File: src/rtl/mem_stage_pkg.sv
`default_nettype none
// ============================================================================
// Module   : mem_stage_pkg
// Purpose  : Shared types and helpers for the MEM-stage controller.
//            FSM state encoding, load funct3 codes and the load
//            alignment/extension function.
// Revision : 1.0 - initial release
// ============================================================================
package mem_stage_pkg;

  typedef enum logic [1:0] {
    IDLE = 2'd0,
    REQ  = 2'd1,
    WAIT = 2'd2,
    DONE = 2'd3
  } state_t;

  localparam logic [2:0] F3_LB  = 3'b000;
  localparam logic [2:0] F3_LH  = 3'b001;
  localparam logic [2:0] F3_LW  = 3'b010;
  localparam logic [2:0] F3_LBU = 3'b100;
  localparam logic [2:0] F3_LHU = 3'b101;

  // Bring the addressed byte lane down to bit 0, then sign/zero extend.
  // Bytes that fall off the top of the word read back as zero.
  function automatic logic [31:0] load_extend(input logic [31:0] word,
                                              input logic [1:0]  off,
                                              input logic [2:0]  funct3);
    logic [31:0] sh;
    sh = word >> {off, 3'b000};
    case (funct3)
      F3_LB:   load_extend = {{24{sh[7]}}, sh[7:0]};
      F3_LH:   load_extend = {{16{sh[15]}}, sh[15:0]};
      F3_LW:   load_extend = sh;
      F3_LBU:  load_extend = {24'h0, sh[7:0]};
      F3_LHU:  load_extend = {16'h0, sh[15:0]};
      default: load_extend = sh;
    endcase
  endfunction

endpackage
`default_nettype wire

File: src/rtl/mem_lane_align.sv
`default_nettype none
// ============================================================================
// Module   : mem_lane_align
// Purpose  : Combinational byte-lane steering for the MEM stage.
//            Store side: shifts write data and rotates the bit mask into
//            byte strobes. Load side: extracts and extends the load result.
// Ports    : st_off_i/st_data_i/st_mask_i -> wdata_o/wstrb_o
//            ld_off_i/ld_funct3_i/ld_word_i -> ld_data_o
// Revision : 1.0 - initial release
// ============================================================================
module mem_lane_align
  import mem_stage_pkg::*;
(
  input  logic [1:0]  st_off_i,
  input  logic [31:0] st_data_i,
  input  logic [31:0] st_mask_i,
  output logic [31:0] wdata_o,
  output logic [3:0]  wstrb_o,
  input  logic [1:0]  ld_off_i,
  input  logic [2:0]  ld_funct3_i,
  input  logic [31:0] ld_word_i,
  output logic [31:0] ld_data_o
);

  logic [4:0]  sh;
  logic [63:0] mask2;
  logic [31:0] rot_mask;

  always_comb begin
    sh       = {st_off_i, 3'b000};
    // Data bytes shifted past bit 31 are dropped.
    wdata_o  = st_data_i << sh;
    // Upper half of the doubled mask after a left shift is a left rotate.
    mask2    = {st_mask_i, st_mask_i} << sh;
    rot_mask = mask2[63:32];
    wstrb_o  = 4'h0;
    for (int i = 0; i < 4; i++) begin
      wstrb_o[i] = |rot_mask[8*i +: 8];
    end
    ld_data_o = load_extend(ld_word_i, ld_off_i, ld_funct3_i);
  end

endmodule
`default_nettype wire

File: src/rtl/mem_access_stage.sv
`default_nettype none
// ============================================================================
// Module   : mem_access_stage
// Purpose  : MEM-stage controller between EX/MEM and MEM/WB. Issues one
//            valid/ready request per load/store to the data-memory bridge,
//            stalls the CPU while the access is outstanding and returns
//            aligned, extended load data.
// Ports    : alu_in/dm_in/wmask_in/mem_read_in/mem_write_in/instr_in from
//            EX/MEM; ext_stall_in; mem_stall_out/load_data_out/misalign_out
//            to the pipeline; dm_req_* / dm_addr / dm_wdata / dm_wstrb and
//            dm_rsp_* towards data memory.
// Options  : MISALIGN_TRAP_EN - suppress misaligned half/word accesses and
//            flag them on misalign_out instead of issuing them.
// Revision : 1.0 - initial release
// ============================================================================
module mem_access_stage
  import mem_stage_pkg::*;
#(
  parameter int ADDR_W = 32,
  parameter int DATA_W = 32
) (
  input  logic              clk,
  input  logic              rst,
  input  logic [ADDR_W-1:0] alu_in,
  input  logic [DATA_W-1:0] dm_in,
  input  logic [DATA_W-1:0] wmask_in,
  input  logic              mem_read_in,
  input  logic              mem_write_in,
  input  logic [31:0]       instr_in,
  input  logic              ext_stall_in,
  output logic              mem_stall_out,
  output logic [DATA_W-1:0] load_data_out,
  output logic              misalign_out,
  output logic              dm_req_valid,
  input  logic              dm_req_ready,
  output logic              dm_req_write,
  output logic [ADDR_W-1:0] dm_addr,
  output logic [DATA_W-1:0] dm_wdata,
  output logic [3:0]        dm_wstrb,
  input  logic              dm_rsp_valid,
  input  logic [DATA_W-1:0] dm_rsp_rdata
);

  state_t              state_q, state_d;
  logic [ADDR_W-1:0]   addr_q, addr_d;
  logic [31:0]         wdata_q, wdata_d;
  logic [3:0]          wstrb_q, wstrb_d;
  logic                write_q, write_d;
  logic [1:0]          off_q, off_d;
  logic [2:0]          funct3_q, funct3_d;
  logic [31:0]         load_q, load_d;
  logic                misalign_q, misalign_d;

  logic                w_op;
  logic                w_misalign;
  logic [31:0]         w_wdata;
  logic [3:0]          w_wstrb;
  logic [31:0]         w_load;

  logic                unused_instr_bits;
  assign unused_instr_bits = ^{instr_in[31:15], instr_in[11:0]};

  assign w_op = mem_read_in | mem_write_in;

  // Store lanes come from the live EX/MEM fields (latched on issue);
  // load extraction uses the offset/funct3 captured with the request.
  mem_lane_align u_lane (
    .st_off_i    (alu_in[1:0]),
    .st_data_i   (dm_in),
    .st_mask_i   (wmask_in),
    .wdata_o     (w_wdata),
    .wstrb_o     (w_wstrb),
    .ld_off_i    (off_q),
    .ld_funct3_i (funct3_q),
    .ld_word_i   (dm_rsp_rdata),
    .ld_data_o   (w_load)
  );

`ifdef MISALIGN_TRAP_EN
  always_comb begin
    case (instr_in[13:12])
      2'b01:   w_misalign = alu_in[0];
      2'b10:   w_misalign = |alu_in[1:0];
      default: w_misalign = 1'b0;
    endcase
  end
`else
  // Misaligned accesses are issued word-aligned; misalign_q stays 0.
  assign w_misalign = 1'b0;
`endif

  always_comb begin
    state_d       = state_q;
    addr_d        = addr_q;
    wdata_d       = wdata_q;
    wstrb_d       = wstrb_q;
    write_d       = write_q;
    off_d         = off_q;
    funct3_d      = funct3_q;
    load_d        = load_q;
    misalign_d    = misalign_q;
    mem_stall_out = 1'b0;
    dm_req_valid  = 1'b0;

    case (state_q)
      IDLE: begin
        mem_stall_out = w_op;
        if (w_op) begin
          addr_d   = {alu_in[ADDR_W-1:2], 2'b00};
          wdata_d  = w_wdata;
          wstrb_d  = w_wstrb;
          write_d  = mem_write_in;
          off_d    = alu_in[1:0];
          funct3_d = instr_in[14:12];
          if (w_misalign) begin
            misalign_d = 1'b1;
            load_d     = 32'h0;
            state_d    = DONE;
          end else begin
            state_d = REQ;
          end
        end
      end
      REQ: begin
        mem_stall_out = 1'b1;
        dm_req_valid  = 1'b1;
        if (dm_req_ready) begin
          if (dm_rsp_valid) begin
            if (!write_q) load_d = w_load;
            state_d = DONE;
          end else begin
            state_d = WAIT;
          end
        end
      end
      WAIT: begin
        mem_stall_out = 1'b1;
        if (dm_rsp_valid) begin
          if (!write_q) load_d = w_load;
          state_d = DONE;
        end
      end
      DONE: begin
        // Holding here while stalled keeps the still-present op from
        // being seen again in IDLE.
        if (!ext_stall_in) begin
          misalign_d = 1'b0;
          state_d    = IDLE;
        end
      end
      default: state_d = IDLE;
    endcase
  end

  always_ff @(posedge clk) begin
    if (rst) begin
      state_q    <= IDLE;
      addr_q     <= '0;
      wdata_q    <= 32'h0;
      wstrb_q    <= 4'h0;
      write_q    <= 1'b0;
      off_q      <= 2'b00;
      funct3_q   <= 3'b000;
      load_q     <= 32'h0;
      misalign_q <= 1'b0;
    end else begin
      state_q    <= state_d;
      addr_q     <= addr_d;
      wdata_q    <= wdata_d;
      wstrb_q    <= wstrb_d;
      write_q    <= write_d;
      off_q      <= off_d;
      funct3_q   <= funct3_d;
      load_q     <= load_d;
      misalign_q <= misalign_d;
    end
  end

  assign dm_addr       = addr_q;
  assign dm_wdata      = wdata_q;
  assign dm_wstrb      = wstrb_q;
  assign dm_req_write  = write_q;
  assign load_data_out = load_q;
  assign misalign_out  = misalign_q;

endmodule
`default_nettype wire
File: config.mk
export PLATFORM = ihp-sg13g2
export DESIGN_NAME = mem_access_stage
export DESIGN_NICKNAME = d
export VERILOG_FILES = /design/src/rtl/mem_stage_pkg.sv /design/src/rtl/mem_lane_align.sv /design/src/rtl/mem_access_stage.sv
export SDC_FILE = /design/constraint.sdc
export NUM_CORES = 1
export LEC_CHECK = 0
export BUFFER_PORTS_ARGS = -buffer_cell sg13g2_buf_2
export CAP_MARGIN = 25
export CORE_MARGIN = 20
export CORE_UTILIZATION = 54
export CTS_CLUSTER_SIZE = 6
export DETAILED_ROUTE_END_ITERATION = 10
export PLACE_DENSITY = 0.95
export SLEW_MARGIN = 20
export SYNTH_ARGS = -nofsm -noshare
export SYNTH_HDL_FRONTEND = slang
export SYNTH_SLANG_ARGS = --single-unit
export TNS_END_PERCENT = 5
File: constraint.sdc
create_clock -name clk -period 2.91 [get_ports clk]
set_input_delay 0.4365 -clock clk [delete_from_list [all_inputs] [get_ports clk]]
set_output_delay 0.4365 -clock clk [all_outputs]
set_load 0.05 [all_outputs]
==> flow_summary.yaml, run 1 <==
timing:
  drv_slew: 0
  finalSetupViolCount: 0
  fin_crit_ps: 1530
  hold-worst-slack_ps: 290
  max_freq_ghz: 0.652
  maxSlewHeadroom: 0.853
  clock_skew_ps: 18.5
  fanout_violations: 1
  tightestPinTransition_ps: 370
  fin_ws_ps: 1380
  finalHoldViolCount: 0
  rsz0062_at_grt: "no"
  fin_crit_sh: 0.527
  setup_tns_ps: 0
drt:
  drtPass1Iterations: 4
  wl_per_cell_um: 26.1
  routed_wl_um: 26000
  drtAntennaViolNets: 0
  via_per_inst: 5.48
  drc: 0
  drt_iter0_markers: 363
  vias: 5464
yosys:
  synthSimpleGateAreaFrac: 0.205
  yosysTopAreaCell: "dfrbpq_1"
  synth_xor_area_frac: 0
  yosys.area.top_type_share: 0.497
  synthCells: 626
  synth_comb_area_leader: "simple AND/OR/NAND/NOR gates"
  synth.top_cells.by_area: "dfrbpq_1 50%, nand2_1 8.9%, mux2_1 7.1%"
  synth.area.mux_share: 0.0913
  ys_seq_elements: 106
  netlist_area_um2: 10500
  synth-compound-area-share: 0.125
  netlist-cell-type-count: 31
  yosysSeqAreaShare: 0.497
  synth.avg_cell_area_um2: 16.7
  ys_warn_count: 1
pwr:
  vdd_drop_max_mv: 4.08
  powerDensity_nw_per_um2: 291
  leakage_nw: 396
floorplanning:
  design.core.area_um2: 18900
  tapCellCount: 0
  die_area_um2: 32100
  rows: 36
  die_width_um: 179
  die_y_um: 179
  start_util: 0.554
  io_pins: 271
global_routing:
  track_usage: 0.107
  gr-total-overflow: 0
  grt_pass1_vias: 5600
  grt_first_pass_wirelength_um: 38300
  grt_max_degree: 17
  antenna_found_initial: 0
cts:
  post-cts-setup-buffer-count: 0
  ctsHoldBuffers: 0
  cts_resized: 0
  path_clk_slew_ps: 30
  cts-root-buf: "buf_8"
  numCtsBuffers: 17
  cts_max_path_buffers: 2
  htree_levels: 4
  clkLatencyLatePin_ps: 300
  cts_tree: "done"
  cts.sinks: 106
worst_setup_path:
  cp-startpoint: "state_q[1]$_SDFFE_PP0P_"
  crit_top_cell: "buf_1"
  crit_arrival_ps: 1700
  crit_path_start_kind: "flip-flop"
  ff2ff_path_depth: 7
  rrSetupSlack_ps: 1380
  endpoint: "dm_wdata[21]$_SDFFE_PP0P_"
  endpoint_kind: "flip-flop"
  critPathTopFamily: "simple AND/OR/NAND/NOR gates"
  r2r_end: "dm_wdata[21]$_SDFFE_PP0P_"
  cp_cell_sequence: "nor2_1 -> nand2_1 -> buf_1 -> buf_1 -> buf_1 -> a221oi_1 -> nor3_1"
  crit_required_ps: 3080
  r2r-start: "state_q[1]$_SDFFE_PP0P_"
  critPathSlowestCell: "nand2_1"
  crit_cells: 7
  critPathBufInv: 3
  critical_path.max_fanout: 8
  crit_type: "reg2reg"
  worst_path_largest_cell_delay_ps: 280
layout:
  final_common_cell: "buf_2"
  fillCellCount: 882
  final_nets: 1160
  seqCellArea_um2: 5190
  antennaDiodeCount: 0
  drive_above_1_share: 0.260
  post-route-cell-area_um2: 13900
  area_delta_synth_final_pct: 33.3
  multi_input_area_um2: 4400
  layout_common_cells: "238 x buf_2, 128 x nand2_1, 106 x dfrbpq_1, 106 x tiehi, 72 x a21oi_1"
status:
  outcome: "complete, but fails checks"
  failed_checks: "max-fanout violations"
placement:
  place_ws_ps: 1240
  hpwlAfterDp_um: 21900
  portBuffers: 238
  place_congestion: 0.626
  placed_area_um2: 13200
run:
  drv_cap: 0
hold_path:
  worstHoldPathType: "reg2reg"
-- logic make-up after synthesis --
logic type | count (synthesis)
flops | 106
other cells | 2
compound gates | 121
simple gates | 262
buf+inv | 88
mux | 47
-- final cells by class --
| type | instances | area share |
|---|---|---|
| Sequential cell | 106 | 0.373 |
| Multi-Input combinational cell | 430 | 0.316 |
| Timing Repair Buffer | 301 | 0.188 |
| Tie cell | 109 | 0.0568 |
| Clock buffer | 17 | 0.0538 |
| Inverter | 28 | 0.0109 |
| Clock inverter | 6 | 0.00234 |
-- how the worst min path moves through the flow --
stage,startpoint,to,depth (start not counted)
after global routing,alu_in[21],dm_addr[21]$_SDFFE_PP0P_,3
after CTS,alu_in[21],dm_addr[21]$_SDFFE_PP0P_,3
after floorplan,funct3_q[2]$_SDFFE_PP0P_,funct3_q[2]$_SDFFE_PP0P_,2
final,dm_wdata[5]$_SDFFE_PP0P_,dm_wdata[5]$_SDFFE_PP0P_,2
after detailed placement,dm_wstrb[0]$_SDFFE_PP0P_,dm_wstrb[0]$_SDFFE_PP0P_,2
after global placement,dm_wstrb[2]$_SDFFE_PP0P_,dm_wstrb[2]$_SDFFE_PP0P_,2
-- flip-flops by register name, indices dropped and copies added (netlist names) --
| signal | count |
|---|---|
| dm_wdata | 32 |
| load_data_out | 32 |
| dm_addr | 30 |
| dm_wstrb | 4 |
| funct3_q | 3 |
| off_q | 2 |
| state_q | 2 |
| dm_req_write | 1 |
-- tightest hold or removal path, delay by kind of cell (launching register included) --
kind | cells | cell delay [ps]
DFF | 1 | 170
AOI/OAI and AO/OA | 1 | 50
and+or+nand+nor | 1 | 30
-- routing by layer --
layer / vias up / routed length (um) / share of wire / track usage
Metal1: 2870 / - / - / -
Metal5: - / 0 / 0 / 0
Metal2: 2465 / 13700 / 0.53 / 0.271
Metal4: 0 / 692 / 0.027 / 0.00114
Metal3: 129 / 11600 / 0.45 / 0.168
-- per-stage QoR --
stage / utilization / std cells / total power [mW]
final: 0.738 / 997 / 4.05
after global routing: 0.738 / 997 / 4.18
after CTS: 0.738 / 997 / 4.07
after detailed placement: 0.697 / 974 / 2.82
after global placement: 0.697 / 974 / 2.80
after floorplan: - / 733 / 2.62
-- where the power goes --
part           internal, mW  total [mW]  switching, mW
clock                 0.829        1.25          0.418
sequential             2.11        2.15         0.0407
combinational         0.232       0.656          0.425
-- synth_stat cells, drive strengths merged --
cell and n:
mux4 5, nand4 3, tielo 1, or2 16
inv 28, or3 7, nor3 9, mux2 42
nor2b 6, a21oi 74, nand2b 13, nand3b 1
buf 60, nand2 128, dfrbpq 106, a22oi 9
and2 7, nor4 8, nand3 36, nor2 28
a221oi 32, a21o 1, tiehi 1, o21ai 5
Power figures use the tool's default switching activity.
==> run 2, diff against run 1 <==
- CORE_UTILIZATION: 54 -> 50
- PLACE_DENSITY: 0.95 -> 0.89
- clock period: 2.91 -> 1.45 ns (I/O delays scaled with it)
==> run 2 against run 1 <==
The run still ends with max-fanout violations unresolved. Routed wire length decreased by 0.28%. Register-to-register slack lost 1200 ps. Hold slack got worse by 200 ps. Combinational power increased by 100%. Critical path depth is 1 lower.
==> flow_summary.yaml, run 2 (synthesis results as in run 1) <==
timing:
  max_freq_ghz: 0.762
  fin_crit_sh: 0.905
  fin_crit_ps: 1310
  clock_skew_ps: 5.75
  setup_tns_ps: 0
  rsz0062_at_grt: "no"
  maxSlewHeadroom: 0.885
  finalHoldViolCount: 0
  fanout_violations: 1
  drv_slew: 0
  fin_ws_ps: 138
  tightestPinTransition_ps: 289
  finalSetupViolCount: 0
cts:
  numCtsBuffers: 17
  post-cts-setup-buffer-count: 0
  cts_max_path_buffers: 2
  cts-root-buf: "buf_8"
  clkLatencyLatePin_ps: 290
  path_clk_slew_ps: 30
  ctsHoldBuffers: 0
  htree_levels: 4
  cts_resized: 0
  cts.sinks: 106
  cts_tree: "done"
drt:
  drc: 0
  drt_iter0_markers: 319
  routed_wl_um: 25900
  wl_per_cell_um: 25.5
  via_per_inst: 5.39
  drtPass1Iterations: 5
  drtAntennaViolNets: 0
  vias: 5467
worst_setup_path:
  crit_path_start_kind: "flip-flop"
  critPathTopFamily: "simple AND/OR/NAND/NOR gates"
  critical_path.max_fanout: 8
  critPathBufInv: 2
  cp_cell_sequence: "nor2_1 -> and2_1 -> buf_2 -> buf_1 -> nand2_1 -> a21oi_1"
  crit_arrival_ps: 1470
  critPathSlowestCell: "and2_1"
  crit_required_ps: 1610
  crit_type: "reg2reg"
  worst_path_largest_cell_delay_ps: 250
  endpoint_kind: "flip-flop"
placement:
  place_ws_ps: 154
  placed_area_um2: 13300
  dp.cells: 992
  portBuffers: 238
  place_congestion: 0.613
  hpwlAfterDp_um: 21900
layout:
  post-route-cell-area_um2: 14100
  antennaDiodeCount: 0
  layout_common_cells: "243 x buf_2, 128 x nand2_1, 106 x dfrbpq_1, 106 x tiehi, 73 x buf_1"
  fin_cells: 1015
  final_nets: 1178
  area_delta_synth_final_pct: 35.1
  final_common_cell: "buf_2"
  drive_above_1_share: 0.263
pwr:
  vdd_drop_max_mv: 9.21
  p_total_mw: 8.14
  leakage_nw: 463
  powerDensity_nw_per_um2: 576
run:
  drv_cap: 0
status:
  outcome: "complete, but fails checks"
  failed_checks: "max-fanout violations"
global_routing:
  grt_pass1_vias: 5690
  track_usage: 0.101
  gr-total-overflow: 0
  grt_max_degree: 17
  grt_first_pass_wirelength_um: 38800
  antenna_found_initial: 0
floorplanning:
  io_pins: 271
  start_util: 0.519
  die_area_um2: 34100
  design.core.area_um2: 20100
  die_y_um: 185
  die_width_um: 185
  rows: 37
  tapCellCount: 0
hold_path:
  worstHoldPathType: "in2reg"
-- run 2: cell type report --
cell class	instances	area, um^2
Fill cell	968	6010
Sequential cell	106	5190
Multi-Input combinational cell	430	4400
Clock inverter	6	32.7
Tie cell	109	791
Timing Repair Buffer	319	2810
Clock buffer	17	749
Inverter	28	152
-- run 2: routing by layer --
layer   vias up  global-route usage  wire (um)
Metal1     2909                   -          -
Metal2     2393               0.252      13100
Metal3      165               0.163      11900
Metal4        0                   0        869
Metal5        -                   0          0
-- run 2: stage by stage --
step                      utilization  hold slack (ps)
after floorplan                     -              300
after global placement          0.663              278
after detailed placement        0.663              283
after CTS                       0.701             73.9
after global routing            0.701             68.3
final                           0.701             92.3
-- run 2: worst register-to-register path: cells and delay by family, from the launching register on --
family / cells / stage delay [ps]
DFF: 1 / 240
AOI/OAI and AO/OA: 1 / 90
and+or+nand+nor: 3 / 520
buffers and inverters: 2 / 340
-- run 2: power breakdown --
part           total [mW]  switching (mW)  internal, mW
Sequential           4.32          0.0808          4.24
Combinational        1.34           0.853         0.488
Clock                2.48           0.820          1.66
-- run 2: final timing paths --
check | start | endpoint | slack [ps] | depth (start not counted)
worst max register to register | state_q[1]$_SDFFE_PP0P_ | dm_addr[8]$_SDFFE_PP0P_ | 140 | 6
worst min register to register | dm_wdata[4]$_SDFFE_PP0P_ | dm_wdata[4]$_SDFFE_PP0P_ | 290 | 2
worst max-delay path | state_q[1]$_SDFFE_PP0P_ | dm_addr[8]$_SDFFE_PP0P_ | 140 | 6
worst min-delay path | alu_in[27] | dm_addr[27]$_SDFFE_PP0P_ | 90 | 3
